<file path="config.mk">
export PLATFORM = ihp-sg13g2
export DESIGN_NAME = mem_port_arbiter_flat
export DESIGN_NICKNAME = d
export VERILOG_FILES = /design/src/rtl/mem_port_arbiter_if.sv /design/src/rtl/mem_port_arbiter.sv /design/src/flat_wrapper.sv
export SDC_FILE = /design/constraint.sdc
export NUM_CORES = 1
export LEC_CHECK = 0
export CORE_UTILIZATION = 62
export CTS_BUF_LIST = sg13g2_buf_8
export CTS_CLUSTER_DIAMETER = 200
export CTS_CLUSTER_SIZE = 4
export DETAILED_ROUTE_END_ITERATION = 10
export DONT_BUFFER_PORTS = 1
export GPL_ROUTABILITY_DRIVEN = 0
export GPL_TIMING_DRIVEN = 0
export HOLD_SLACK_MARGIN = 0.15
export PLACE_DENSITY = 0.83
export SYNTH_ARGS = -nofsm -noshare
export SYNTH_HDL_FRONTEND = slang
export SYNTH_SLANG_ARGS = --single-unit
</file>
<file path="constraint.sdc">
create_clock -name Clk -period 4.1 [get_ports Clk]
set_clock_uncertainty 0.2 [all_clocks]
set_input_delay 0.615 -clock Clk [delete_from_list [all_inputs] [get_ports Clk]]
set_output_delay 0.615 -clock Clk [all_outputs]
set_load 0.05 [all_outputs]
</file>
<file path="src/rtl/mem_port_arbiter_if.sv">
// Bus bundle between the fetch/data requesters, the arbiter and the shared
// single-port memory.
interface mem_port_arbiter_if;
  logic        IReq;
  logic [31:0] IAddr;
  logic        DReq;
  logic [31:0] DAddr;
  logic [31:0] DWrData;
  logic        DWrite;
  logic [1:0]  DMemType;
  logic [31:0] MemRdData;
  logic [31:0] MemAddr;
  logic [31:0] MemWrData;
  logic        MemRead;
  logic        MemWrite;
  logic [1:0]  MemType;
  logic        IValid;
  logic [31:0] IRdData;
  logic        DValid;
  logic [31:0] DRdData;
  logic        StallF;
  logic        StallM;

  // Arbiter side: takes requests and memory read data, drives memory and completions.
  modport slave (
    input  IReq, IAddr, DReq, DAddr, DWrData, DWrite, DMemType, MemRdData,
    output MemAddr, MemWrData, MemRead, MemWrite, MemType,
           IValid, IRdData, DValid, DRdData, StallF, StallM
  );

  // Requester/memory side.
  modport master (
    output IReq, IAddr, DReq, DAddr, DWrData, DWrite, DMemType, MemRdData,
    input  MemAddr, MemWrData, MemRead, MemWrite, MemType,
           IValid, IRdData, DValid, DRdData, StallF, StallM
  );
endinterface

</file>
<file path="src/rtl/mem_port_arbiter.sv">
// Arbitrates fetch and data requests onto one single-port memory with a fixed
// response latency; data side wins unless fetch has lost two grants in a row.
module mem_port_arbiter #(
  parameter int LATENCY = 2
) (
  input logic Clk,
  input logic Reset,
  mem_port_arbiter_if.slave bus
);

  typedef enum logic [1:0] {
    IDLE   = 2'd0,
    BUSY_I = 2'd1,
    BUSY_D = 2'd2
  } state_t;

  localparam logic [3:0] LatLoad = 4'(LATENCY - 1);

  state_t     state;
  state_t     nextState;
  logic [3:0] latCnt;
  logic [1:0] dStreak;
  logic       grantI;
  logic       grantD;
  logic       done;

  always_comb begin
    nextState = state;
    grantI    = 1'b0;
    grantD    = 1'b0;
    done      = 1'b0;
    case (state)
      IDLE: begin
        // Fetch is forced through after two consecutive contested data grants.
        if (bus.DReq && !(bus.IReq && dStreak == 2'd2)) begin
          grantD    = 1'b1;
          nextState = BUSY_D;
        end else if (bus.IReq) begin
          grantI    = 1'b1;
          nextState = BUSY_I;
        end
      end
      BUSY_I, BUSY_D: begin
        if (latCnt == 4'd0) begin
          done      = 1'b1;
          nextState = IDLE;
        end
      end
      default: nextState = IDLE;
    endcase
  end

  always_ff @(posedge Clk or posedge Reset) begin
    if (Reset) begin
      state         <= IDLE;
      latCnt        <= 4'd0;
      dStreak       <= 2'd0;
      bus.MemAddr   <= 32'd0;
      bus.MemWrData <= 32'd0;
      bus.MemRead   <= 1'b0;
      bus.MemWrite  <= 1'b0;
      bus.MemType   <= 2'b00;
      bus.IValid    <= 1'b0;
      bus.IRdData   <= 32'd0;
      bus.DValid    <= 1'b0;
      bus.DRdData   <= 32'd0;
    end else begin
      state      <= nextState;
      bus.IValid <= 1'b0;
      bus.DValid <= 1'b0;
      if (grantI) begin
        bus.MemAddr   <= bus.IAddr;
        bus.MemWrData <= 32'd0;
        bus.MemType   <= 2'b00;
        bus.MemRead   <= 1'b1;
        bus.MemWrite  <= 1'b0;
        latCnt        <= LatLoad;
        dStreak       <= 2'd0;
      end else if (grantD) begin
        bus.MemAddr   <= bus.DAddr;
        bus.MemWrData <= bus.DWrData;
        bus.MemType   <= bus.DMemType;
        bus.MemRead   <= ~bus.DWrite;
        bus.MemWrite  <= bus.DWrite;
        latCnt        <= LatLoad;
        dStreak       <= bus.IReq ? dStreak + 2'd1 : 2'd0;
      end else if (done) begin
        bus.MemRead  <= 1'b0;
        bus.MemWrite <= 1'b0;
        if (state == BUSY_I) begin
          bus.IValid  <= 1'b1;
          bus.IRdData <= bus.MemRdData;
        end else begin
          bus.DValid  <= 1'b1;
          bus.DRdData <= bus.MemWrite ? 32'd0 : bus.MemRdData;
        end
      end else if (state != IDLE) begin
        latCnt <= latCnt - 4'd1;
      end
    end
  end

  assign bus.StallF = bus.IReq & ~bus.IValid;
  assign bus.StallM = bus.DReq & ~bus.DValid;

endmodule

</file>
<file path="src/flat_wrapper.sv">
// flat-port wrapper written by rule: the top's interface ports become plain ports
module mem_port_arbiter_flat 
#(
  parameter int LATENCY = 2
)
  (Clk, Reset, bus_IReq, bus_IAddr, bus_DReq, bus_DAddr, bus_DWrData, bus_DWrite, bus_DMemType, bus_MemRdData, bus_MemAddr, bus_MemWrData, bus_MemRead, bus_MemWrite, bus_MemType, bus_IValid, bus_IRdData, bus_DValid, bus_DRdData, bus_StallF, bus_StallM);
  mem_port_arbiter_if bus_i ();
  input logic Clk;
  input logic Reset;
  input wire logic [$bits(bus_i.IReq)-1:0] bus_IReq;
  input wire logic [$bits(bus_i.IAddr)-1:0] bus_IAddr;
  input wire logic [$bits(bus_i.DReq)-1:0] bus_DReq;
  input wire logic [$bits(bus_i.DAddr)-1:0] bus_DAddr;
  input wire logic [$bits(bus_i.DWrData)-1:0] bus_DWrData;
  input wire logic [$bits(bus_i.DWrite)-1:0] bus_DWrite;
  input wire logic [$bits(bus_i.DMemType)-1:0] bus_DMemType;
  input wire logic [$bits(bus_i.MemRdData)-1:0] bus_MemRdData;
  output wire logic [$bits(bus_i.MemAddr)-1:0] bus_MemAddr;
  output wire logic [$bits(bus_i.MemWrData)-1:0] bus_MemWrData;
  output wire logic [$bits(bus_i.MemRead)-1:0] bus_MemRead;
  output wire logic [$bits(bus_i.MemWrite)-1:0] bus_MemWrite;
  output wire logic [$bits(bus_i.MemType)-1:0] bus_MemType;
  output wire logic [$bits(bus_i.IValid)-1:0] bus_IValid;
  output wire logic [$bits(bus_i.IRdData)-1:0] bus_IRdData;
  output wire logic [$bits(bus_i.DValid)-1:0] bus_DValid;
  output wire logic [$bits(bus_i.DRdData)-1:0] bus_DRdData;
  output wire logic [$bits(bus_i.StallF)-1:0] bus_StallF;
  output wire logic [$bits(bus_i.StallM)-1:0] bus_StallM;
  assign bus_i.IReq = bus_IReq;
  assign bus_i.IAddr = bus_IAddr;
  assign bus_i.DReq = bus_DReq;
  assign bus_i.DAddr = bus_DAddr;
  assign bus_i.DWrData = bus_DWrData;
  assign bus_i.DWrite = bus_DWrite;
  assign bus_i.DMemType = bus_DMemType;
  assign bus_i.MemRdData = bus_MemRdData;
  assign bus_MemAddr = bus_i.MemAddr;
  assign bus_MemWrData = bus_i.MemWrData;
  assign bus_MemRead = bus_i.MemRead;
  assign bus_MemWrite = bus_i.MemWrite;
  assign bus_MemType = bus_i.MemType;
  assign bus_IValid = bus_i.IValid;
  assign bus_IRdData = bus_i.IRdData;
  assign bus_DValid = bus_i.DValid;
  assign bus_DRdData = bus_i.DRdData;
  assign bus_StallF = bus_i.StallF;
  assign bus_StallM = bus_i.StallM;
  mem_port_arbiter #(.LATENCY(LATENCY)) u_core (.Clk(Clk), .Reset(Reset), .bus(bus_i));
endmodule
</file>
==> metrics.cfg, run 1 <==
[placed_design]
numPortBuffers=0
dp_hpwl_mm=19.4
place_area_sq_um=11300

[global_route]
globalRoute.busiestLayer=Metal2
gr-total-overflow=0
grt_max_degree=17
grt_pass1_wl_mm=36.1
gr-usage-metal2_pct=28.7
metal3_usage_pct=18.5
grt_use_metal4_pct=0
track_usage_pct=11.5
grt_pass1_vias=4554
antenna_found_initial=0

[floorplan]
start_util_pct=64.2
dieWidth_um=168
num_tap_cells=0
die_area_sq_um=28100
coreArea_sq_um=17000
rows=34
ioPinCount=271
die_h_um=168

[pwr]
p_per_area_nw_per_um2=514
ir_drop_uv=5740
p_leak_nw=376

[logic_synthesis]
synth_cell_types=27
synthesis.nets=669
syn-cell-area_sq_um=10900
ys_seq_area_share_pct=63.9
syn_inst=534
avgSynthCellArea_sq_um=20.4
synth-seq-cells=142
synth_warnings=1

[cells_and_area]
fin_nets=780
syn_to_final_growth_pct=15.4
final_layout_size_suffix_gt1_share_pct=12.5
diodes=0
fin_area_sq_um=12600

[timing]
hold_violations=0
post-route-period-util_pct=49.5
rsz0062_at_grt=false
relSlewSlack_pct=81.2
layout_min_cycle_time_ns=2.03
drv_slew=0
setup_viol=0
worst_slew_pin_slew_ns=0.472
timing.setup.tns_ns=0
fmax_mhz=493
drv_fanout=1

[routing]
vias_per_cell=6.58
drt-initial-drc-count=268
routed_wirelength_mm=24.1
post_drt_wl_per_cell_um=36.6
dr.pass1.iters=4
ant_nets=0
drc=0
vias=4324

[critical_path]
path_cells=buf_1, nor2b_1
crit_buf_inv=1
crit_type=in2out
worstPathRequired_ns=3.28
rrSetupSlack_ns=2.27
worst_ep_arrival_time_ns=1.22
critPathCaptureType=primary output
start_kind=input pin
max_stage_delay_ns=0.44
crit_family=simple AND/OR/NAND/NOR gates
cp_slowest_cell=nor2b_1
crit_fanout=8

[run_status]
status=finished with violations
violations=max-fanout violations

[cts]
clock_latency_ns=0.29
post-cts-setup-buffer-count=0
cts_tree=done
clk_pin_slew_ns=0.03
cts_buffer_depth=3
htree_levels=5
cts_resized=0
cts_sinks=142
cts_buffers=49
cts_hold_buf=1
root_buffer=buf_8

[job]
max_cap_violations=0

[min_path]
hold_class=reg2reg

## cells by family after synthesis
kind of cell    Yosys count  share of synthesized area [%]
mux                      35                           5.83
flops                   142                           63.9
simple gates            101                           8.02
compound gates          145                           13.2
buf+inv                 111                           9.00
## power breakdown
group          internal, W  total [W]  switching (W)
Sequential         0.00277    0.00404        0.00128
Combinational     0.000526    0.00109       0.000564
Clock             0.000883    0.00133       0.000445
## state kept, by name, indices dropped and copies added, names as in the netlist
signal                flops
u_core.bus.DValid         1
u_core.latCnt             4
u_core.state              2
u_core.bus.IRdData       32
u_core.dStreak            2
u_core.bus.DRdData       32
u_core.bus.MemWrite       1
u_core.bus.MemWrData     32
u_core.bus.MemType        2
u_core.bus.IValid         1
u_core.bus.MemRead        1
u_core.bus.MemAddr       32
## cells in the final DEF, fill, tap and decap left out, types with 15 or more instances in the layout
cell type and count:
a22oi_1 66, buf_1 70, buf_2 15, buf_8 58
dfrbpq_1 142, inv_1 85, mux2_1 35, nand2_1 37
nand2b_1 35, o21ai_1 73
## synthesized netlist by cell type
library cell  number  area (sq um)
inv_1             71           386
nand3_1            5          45.4
a221oi_1           1          14.5
buf_2             15           136
dfrbpq_1         142          6960
and2_1             3          27.2
nor2_1             4          29.0
buf_1             11          79.8
buf_16             3           136
a21o_1             1          12.7
nand4_1            1          10.9
nor2_2             1          10.9
and3_1             1          12.7
nor2b_1            7          63.5
nand2_1           37           269
nand3b_1           1          12.7
buf_8              9           212
mux2_1            35           635
a21oi_1            4          36.3
nand2b_1          35           318
o21ai_1           73           662
nor4_1             2          21.8
nor4_2             1          21.8
a22oi_1           66           716
nor3_1             1          9.07
nand2_2            2          21.8
buf_4              2          29.0
## layer usage
| layer | share of wire, % | routed length, um |
|---|---|---|
| Metal5 | 0 | 0 |
| Metal4 | 1.5 | 371 |
| Metal2 | 52 | 12600 |
| Metal3 | 46 | 11100 |
## final cells by class
| class | instances | area, sq um |
|---|---|---|
| Inverter | 71 | 386 |
| Fill cell | 708 | 4400 |
| Clock inverter | 14 | 76.2 |
| Buffer | 40 | 593 |
| Timing Repair Buffer | 60 | 445 |
| Multi-Input combinational cell | 281 | 2950 |
| Sequential cell | 142 | 6960 |
| Clock buffer | 49 | 1160 |
## stage by stage
step | worst slack [ns] | utilization, % | hold WS, ns | power, W | std cells
2_1_floorplan | 0.655 | - | 0.0829 | 0.00474 | 534
3_5_place_dp | 1.96 | 66.7 | 0.116 | 0.00514 | 593
4_1_cts | 2.06 | 74.1 | 0.151 | 0.00648 | 657
3_3_place_gp | 0.00376 | 64.2 | 0.0988 | 0.00502 | 534
5_1_grt | 2.04 | 74.1 | 0.173 | 0.00672 | 657
6_report | 2.07 | 74.1 | 0.157 | 0.00646 | 657
## final timing paths
| check | from | end | cells after the start |
|---|---|---|---|
| min | u_core.dStreak[0]$_DFFE_PP0P_ | u_core.dStreak[1]$_DFFE_PP0P_ | 2 |
| max in group asynchronous | Reset | u_core.bus.MemWrData[12]$_DFFE_PP0P_ | 5 |
| min reg2reg | u_core.dStreak[0]$_DFFE_PP0P_ | u_core.dStreak[1]$_DFFE_PP0P_ | 2 |
| max reg2reg | u_core.latCnt[0]$_DFFE_PP0P_ | u_core.bus.DRdData[0]$_DFFE_PP0P_ | 8 |
| max | bus_DReq | bus_StallM | 2 |
| min in group asynchronous | Reset | u_core.bus.DRdData[17]$_DFFE_PP0P_ | 3 |
No activity file was read; power rests on OpenSTA's default activity.
==> inputs of run 2 (changes only) <==
--- a/config.mk
+++ b/config.mk
@@ -5,7 +5,7 @@
 export SDC_FILE = /design/constraint.sdc
 export NUM_CORES = 1
 export LEC_CHECK = 0
-export CORE_UTILIZATION = 62
+export CORE_UTILIZATION = 56
 export CTS_BUF_LIST = sg13g2_buf_8
 export CTS_CLUSTER_DIAMETER = 200
 export CTS_CLUSTER_SIZE = 4
@@ -14,7 +14,7 @@
 export GPL_ROUTABILITY_DRIVEN = 0
 export GPL_TIMING_DRIVEN = 0
 export HOLD_SLACK_MARGIN = 0.15
-export PLACE_DENSITY = 0.83
+export PLACE_DENSITY = 0.79
 export SYNTH_ARGS = -nofsm -noshare
 export SYNTH_HDL_FRONTEND = slang
 export SYNTH_SLANG_ARGS = --single-unit
==> constraint.sdc (replaced) <==
create_clock -name Clk -period 1.8 [get_ports Clk]
set_clock_uncertainty 0.2 [all_clocks]
set_input_delay 0.27 -clock Clk [delete_from_list [all_inputs] [get_ports Clk]]
set_output_delay 0.27 -clock Clk [all_outputs]
set_load 0.05 [all_outputs]
==> run 2 against run 1 <==
Compared with the run above: the run still ends with max-fanout violations unresolved; via count grew 28%; design area rose by 18%; die area rose by 8.4%; flip-flop and latch count did not move; worst hold slack got worse by 0.036 ns; sequential power is 130% higher; wire length up 35%; final cell count up 21%; non-clock buffer count grew 137.
==> metrics.cfg, run 2 (synthesis results as in run 1) <==
[run_status]
status=finished with violations
violations=max-fanout violations

[critical_path]
max_stage_delay_ns=0.36  ; -0.08 ns
path_cells=dlygate4sd3_1, buf_4, o21ai_1, buf_2, buf_8, buf_2, buf_1, a22oi_1, o21ai_1
reg2regPathDepth=9  ; +1
start_kind=input pin
crit_fanout=8  ; unchanged
cp.depth=9  ; +7
worstPathRequired_ns=1.75  ; -1.53 ns
crit_type=in2reg
worst_ep_arrival_time_ns=1.70  ; +0.48 ns
cp_slowest_cell=dlygate4sd3_1
crit_buf_inv=6  ; +5
critPathCaptureType=flop
crit_family=buffers and inverters

[routing]
wl_metal3_mm=13.8  ; +24%
vias=5528  ; +28%
vias_per_cell=6.96  ; +5.8%
drt-initial-drc-count=466  ; +74%
routed_wirelength_mm=32.4  ; +35%
drc=0  ; unchanged
wl_metal2_mm=15.8  ; +26%
ant_nets=0  ; unchanged
post_drt_wl_per_cell_um=40.9  ; +12%
wl_metal4_mm=2.64  ; +610%
dr.pass1.iters=5  ; +1

[cells_and_area]
fin_nets=917  ; +18%
syn_to_final_growth_pct=36.1
diodes=0  ; unchanged
final_layout_size_suffix_gt1_share_pct=11.7  ; -0.77 points
layout_commonest_cell=dfrbpq_1
final_cell_mix=dfrbpq_1 (142), dlygate4sd3_1 (133), inv_1 (84)
finalNonFillerCells=794  ; +21%

[pwr]
p_int_w=0.00978  ; +130%
comb_power_share_pct=19.7  ; +2.8 points
p_per_area_nw_per_um2=1040  ; +100%
power.net_switching_w=0.00566  ; +150%
p_sw_share_pct=36.7  ; +1.3 points
ir_drop_uv=14100  ; +150%
pwr-share-seq_pct=60.2  ; -2.4 points
total_power_w=0.0154  ; +140%
clkPwrFrac_pct=20.1  ; -0.5 points
p_leak_nw=419  ; +12%

[global_route]
track_usage_pct=14.1  ; +2.6 points
grt_max_degree=17  ; unchanged
antenna_found_initial=0  ; unchanged
gr-total-overflow=0  ; unchanged
grt_pass1_vias=5496  ; +21%
grt_pass1_wl_mm=47.0  ; +30%

[cts]
cts_buffer_depth=3  ; unchanged
root_buffer=buf_8
cts_sinks=142  ; unchanged
htree_levels=5  ; unchanged
clock_latency_ns=0.29  ; about the same
cts_buffers=49  ; unchanged
clk_pin_slew_ns=0.03  ; about the same
cts_tree=done

[floorplan]
coreArea_sq_um=18900  ; +11%
start_util_pct=57.7  ; -6.5 points
die_area_sq_um=30400  ; +8.4%
dieWidth_um=174  ; +4.1%
ioPinCount=271  ; unchanged
num_tap_cells=0  ; unchanged
die_h_um=174  ; +4.1%
rows=36  ; +5.9%

[job]
max_cap_violations=0  ; unchanged

[timing]
setup_viol=0  ; unchanged
worst_slew_pin_slew_ns=0.455  ; -0.0175 ns
drv_fanout=1  ; unchanged
hold_violations=0  ; unchanged
rsz0062_at_grt=false
fmax_mhz=570
layout_min_cycle_time_ns=1.75
post-route-period-util_pct=97.5
relSlewSlack_pct=81.9  ; +0.70 points
drv_slew=0  ; unchanged

[placed_design]
dp_hpwl_mm=19.5  ; +0.67%
numPortBuffers=0  ; unchanged
dp_cells=590  ; -0.51%

[min_path]
holdPathStages=1  ; -1
hold_class=reg2reg

==> run 2: cell count changes in the layout (fill, tap and decap cells not counted), sizes merged <==
cell / change
buf: +5
dlygate4sd3: +132
==> run 2: cell type report <==
class	count	area [sq um]
sequential	142	6960
fill	622	4060
multi-input combinational	281	2950
timing repair buffer	199	2700
clock buffer	49	1160
buffer	38	582
inverter	71	392
clock inverter	14	76.2
==> run 2: power groups by stage <==
stage	combinational, W	sequential [W]	clock, W
floorplan	0.00187	0.00888	0
global placement	0.00217	0.00925	0
detailed placement	0.00246	0.00926	0
CTS	0.00271	0.00925	0.00304
global route	0.00326	0.00940	0.00324
finish	0.00304	0.00930	0.00311
==> run 2: path summary, 6_finish.rpt <==
check | to | slack [ns] | start
min in group asynchronous | u_core.bus.MemWrData[6]$_DFFE_PP0P_ | 0.17 | Reset
max in group asynchronous | u_core.bus.MemAddr[14]$_DFFE_PP0P_ | 0.35 | Reset
setup reg to reg | u_core.bus.MemAddr[26]$_DFFE_PP0P_ | 0.11 | u_core.state[1]$_DFFE_PP0P_
hold reg to reg | u_core.dStreak[1]$_DFFE_PP0P_ | 0.12 | u_core.dStreak[1]$_DFFE_PP0P_
setup / recovery | u_core.bus.MemAddr[2]$_DFFE_PP0P_ | 0.05 | bus_IReq
hold / removal | u_core.dStreak[1]$_DFFE_PP0P_ | 0.12 | u_core.dStreak[1]$_DFFE_PP0P_
==> run 2: layer usage <==
layer   vias to the layer above  GRT usage, %  part of all wire (%)
Metal3                      372          20.8                    42
Metal2                     2685          35.8                    49
Metal4                       31          1.65                   8.1
Metal1                     2440             -                     -
Metal5                        -         0.150                  0.62
==> run 2: worst register-to-register path, stage by stage, from the launching register on <==
cell	delay, ns
dfrbpq_1	0.16
buf_4	0.07
buf_4	0.09
nor2_2	0.10
buf_2	0.12
nand3_1	0.10
buf_2	0.12
buf_4	0.11
o21ai_1	0.11
dlygate4sd3_1	0.39
==> run 2: timing repair <==
item / CTS / global route
hold buffers: 132 / 1
endpoints found under the hold margin: 135 / 1
cloned: 0 / 0
endpoints found under the setup margin: 33 / 60
setup buffers: 2 / 7
gates resized for setup: 3 / 14
pin swaps: 2 / 6
==> run 2: through the flow <==
stage	TNS [ns]	utilization [%]	area, sq um	hold WS, ns	setup WS (ns)
6_report	0	78.5	14800	0.121	0.0458
5_1_grt	0	78.5	14800	0.155	0.0111
4_1_cts	0	77.9	14700	-0.0711	0.0129
3_5_place_dp	-1.58	59.9	11300	0.114	-0.106
3_3_place_gp	0	57.7	10900	0.104	0.281
2_1_floorplan	0	-	10900	0.0829	0.504
==> inputs of run 3 (changes only) <==
--- a/config.mk
+++ b/config.mk
@@ -5,7 +5,8 @@
 export SDC_FILE = /design/constraint.sdc
 export NUM_CORES = 1
 export LEC_CHECK = 0
-export CORE_UTILIZATION = 56
+export ABC_AREA = 1
+export CORE_UTILIZATION = 45
 export CTS_BUF_LIST = sg13g2_buf_8
 export CTS_CLUSTER_DIAMETER = 200
 export CTS_CLUSTER_SIZE = 4
@@ -14,7 +15,6 @@
 export GPL_ROUTABILITY_DRIVEN = 0
 export GPL_TIMING_DRIVEN = 0
 export HOLD_SLACK_MARGIN = 0.15
-export PLACE_DENSITY = 0.79
 export SYNTH_ARGS = -nofsm -noshare
 export SYNTH_HDL_FRONTEND = slang
 export SYNTH_SLANG_ARGS = --single-unit
==> run 3 against run 2 <==
Compared with the run above: the run still ends with max-fanout violations unresolved; non-clock buffer count up 24; combinational power is 17% lower; via count increased by 9.2%; global-route usage shrank 2.9 points; fmax grew 3.3%; sequential power about the same; sequential share of layout area down 2.4 points; die area increased by 24%; critical path depth shrank 1; wire length shrank 0.39%.
==> metrics.cfg, run 3 <==
[pwr]
p_leak_nw=708  ; +69%
ir_drop_uv=12300  ; -13%
p_per_area_nw_per_um2=953  ; -8.6%

[cells_and_area]
syn_to_final_growth_pct=36.5
diodes=0  ; unchanged
fillers=1154  ; +86%
layout_commonest_cell=nand2_1
final_layout_size_suffix_gt1_share_pct=9.53  ; -2.2 points
fin_area_sq_um=15600  ; +5.4%
final_util_pct=63.4  ; -15 points
fin_nets=1088  ; +19%
final_cell_mix=nand2_1 (220), dlygate4sd3_1 (149), dfrbpq_1 (142)

[floorplan]
die_area_sq_um=37800  ; +24%
rows=41  ; +14%
start_util_pct=46.5  ; -11 points
dieWidth_um=194  ; +11%
ioPinCount=271  ; unchanged
coreArea_sq_um=24600  ; +30%
die_h_um=194  ; +11%
num_tap_cells=0  ; unchanged

[run_status]
status=finished with violations
violations=max-fanout violations

[timing]
drv_slew=0  ; unchanged
relSlewSlack_pct=80.6  ; -1.3 points
rsz0062_at_grt=false
layout_min_cycle_time_ns=1.70  ; -0.0554 ns
post-route-period-util_pct=94.4  ; -3.1 points
worst_slew_pin_slew_ns=0.487  ; +0.0320 ns
fmax_mhz=589  ; +3.3%
drv_fanout=1  ; unchanged
hold_ws_ns=0.163  ; +0.0420 ns
hold_violations=0  ; unchanged
setup_viol=0  ; unchanged

[cts]
root_buffer=buf_8
cts_tree=done
clock_latency_ns=0.30  ; about the same
clk_pin_slew_ns=0.03  ; about the same
cts_buffers=49  ; unchanged
cts_sinks=142  ; unchanged
htree_levels=5  ; unchanged
cts_buffer_depth=3  ; unchanged

[global_route]
track_usage_pct=11.2  ; -2.9 points
antenna_found_initial=0  ; unchanged
gr-total-overflow=0  ; unchanged
grt_pass1_wl_mm=48.3  ; +2.8%
grt_max_degree=17  ; unchanged
grt_pass1_vias=6154  ; +12%

[critical_path]
crit_type=in2reg
critPathCaptureType=flop
rrSetupSlack_ns=0.10  ; about the same
worstPathRequired_ns=1.78  ; +0.03 ns
crit_fanout=8  ; unchanged
worst_ep_arrival_time_ns=1.68  ; -0.02 ns
start_kind=input pin

[routing]
drt-initial-drc-count=364  ; -22%
vias=6034  ; +9.2%
post_drt_wl_per_cell_um=33.5  ; -18%
ant_nets=0  ; unchanged
vias_per_cell=6.25  ; -10%
drc=0  ; unchanged
routed_wirelength_mm=32.3  ; -0.39%
dr.pass1.iters=4  ; -1

[logic_synthesis]
synth_cell_types=18  ; -33%
synth_largest_area_cell=dfrbpq_1
synth-seq-cells=142  ; unchanged
synth_top_area_share_pct=60.8  ; -3.1 points
synth_area_leaders=dfrbpq_1 (61%), nand2_1 (14%), o21ai_1 (8.2%)
ys_seq_area_share_pct=60.8  ; -3.1 points
syn_inst=685  ; +28%
synthesis.nets=820  ; +23%
synth_flop_cell=dfrbpq_1
synthTopCellsByCount=nand2_1 (220), dfrbpq_1 (142), o21ai_1 (103), inv_1 (82), nand3_1 (39)
synth_most_common_cell=nand2_1
syn-cell-area_sq_um=11400  ; +5.1%
avgSynthCellArea_sq_um=16.7  ; -18%
synth_warnings=1  ; unchanged

[placed_design]
place_area_sq_um=11900  ; +5.7%
numPortBuffers=0  ; unchanged
dp_hpwl_mm=22.5  ; +15%

[job]
max_cap_violations=0  ; unchanged

[min_path]
hold_class=reg2reg

## run 3: changes by cell type in the layout (fill, tap and decap cells not counted), sizes merged, moves of 31 or more
cell    delta
a22oi     -66
mux2      -35
nand2    +184
nand2b    -33
nand3     +34
nand4     +31
## run 3: cell type report
| class | instances | area (sq um) | share of cell area (%) |
|---|---|---|---|
| clock buffers | 49 | 1160 | 7.40 |
| multi-input cells | 416 | 3430 | 22.0 |
| clock inverters | 14 | 76.2 | 0.488 |
| repair buffers | 217 | 2940 | 18.8 |
| flip-flops and latches | 142 | 6960 | 44.5 |
| inverters | 83 | 463 | 2.96 |
| plain buffers | 44 | 599 | 3.83 |
## run 3: per-layer routing
layer / vias up / routed length, um / global-route usage (%)
Metal5: - / 0 / 0
Metal4: 0 / 1750 / 1.34
Metal3: 249 / 13400 / 16.4
Metal2: 2931 / 17100 / 28.8
Metal1: 2854 / - / -
## run 3: kinds of logic after synthesis
| group | share of synthesized area, % |
|---|---|
| buf+inv | 9.23 |
| compound gates | 8.40 |
| flops | 60.8 |
| simple gates | 21.6 |
## run 3: report_power, final
part           internal, W  total (W)  switching [W]
sequential         0.00630    0.00930        0.00300
clock              0.00201    0.00307        0.00106
combinational      0.00112    0.00252        0.00139
## run 3: path summary, 6_finish.rpt
path / from / endpoint / cells past startpoint
max: bus_DReq / u_core.dStreak[1]$_DFFE_PP0P_ / 8
min: u_core.latCnt[0]$_DFFE_PP0P_ / u_core.latCnt[0]$_DFFE_PP0P_ / 2
max reg2reg: u_core.state[0]$_DFFE_PP0P_ / u_core.dStreak[1]$_DFFE_PP0P_ / 10
min reg2reg: u_core.latCnt[0]$_DFFE_PP0P_ / u_core.latCnt[0]$_DFFE_PP0P_ / 2
max in group asynchronous: Reset / u_core.bus.MemAddr[11]$_DFFE_PP0P_ / 5
min in group asynchronous: Reset / u_core.bus.IRdData[25]$_DFFE_PP0P_ / 3
## run 3: worst max-delay path, stage by stage
cell	delay [ns]
dlygate4sd3_1	0.43
o21ai_1	0.12
buf_4	0.12
buf_2	0.14
buf_2	0.11
nand2_1	0.05
o21ai_1	0.04
dlygate4sd3_1	0.40
## run 3: timing repair
item,in CTS,in global routing
setup endpoints to repair,13,21
hold endpoints to repair,140,0
resized for setup,1,4
hold buffers,149,0
setup buffers,0,0
## run 3: stage by stage
step,setup WS (ns),total power [W],setup TNS [ns],cells
final,0.101,0.0149,0,965
after CTS,0.0396,0.0148,0,965
after global placement,0.246,0.0112,0,685
after detailed placement,-0.103,0.0114,-1.27,753
after global routing,0.0206,0.0155,0,965
after floorplan,0.504,0.0105,0,685
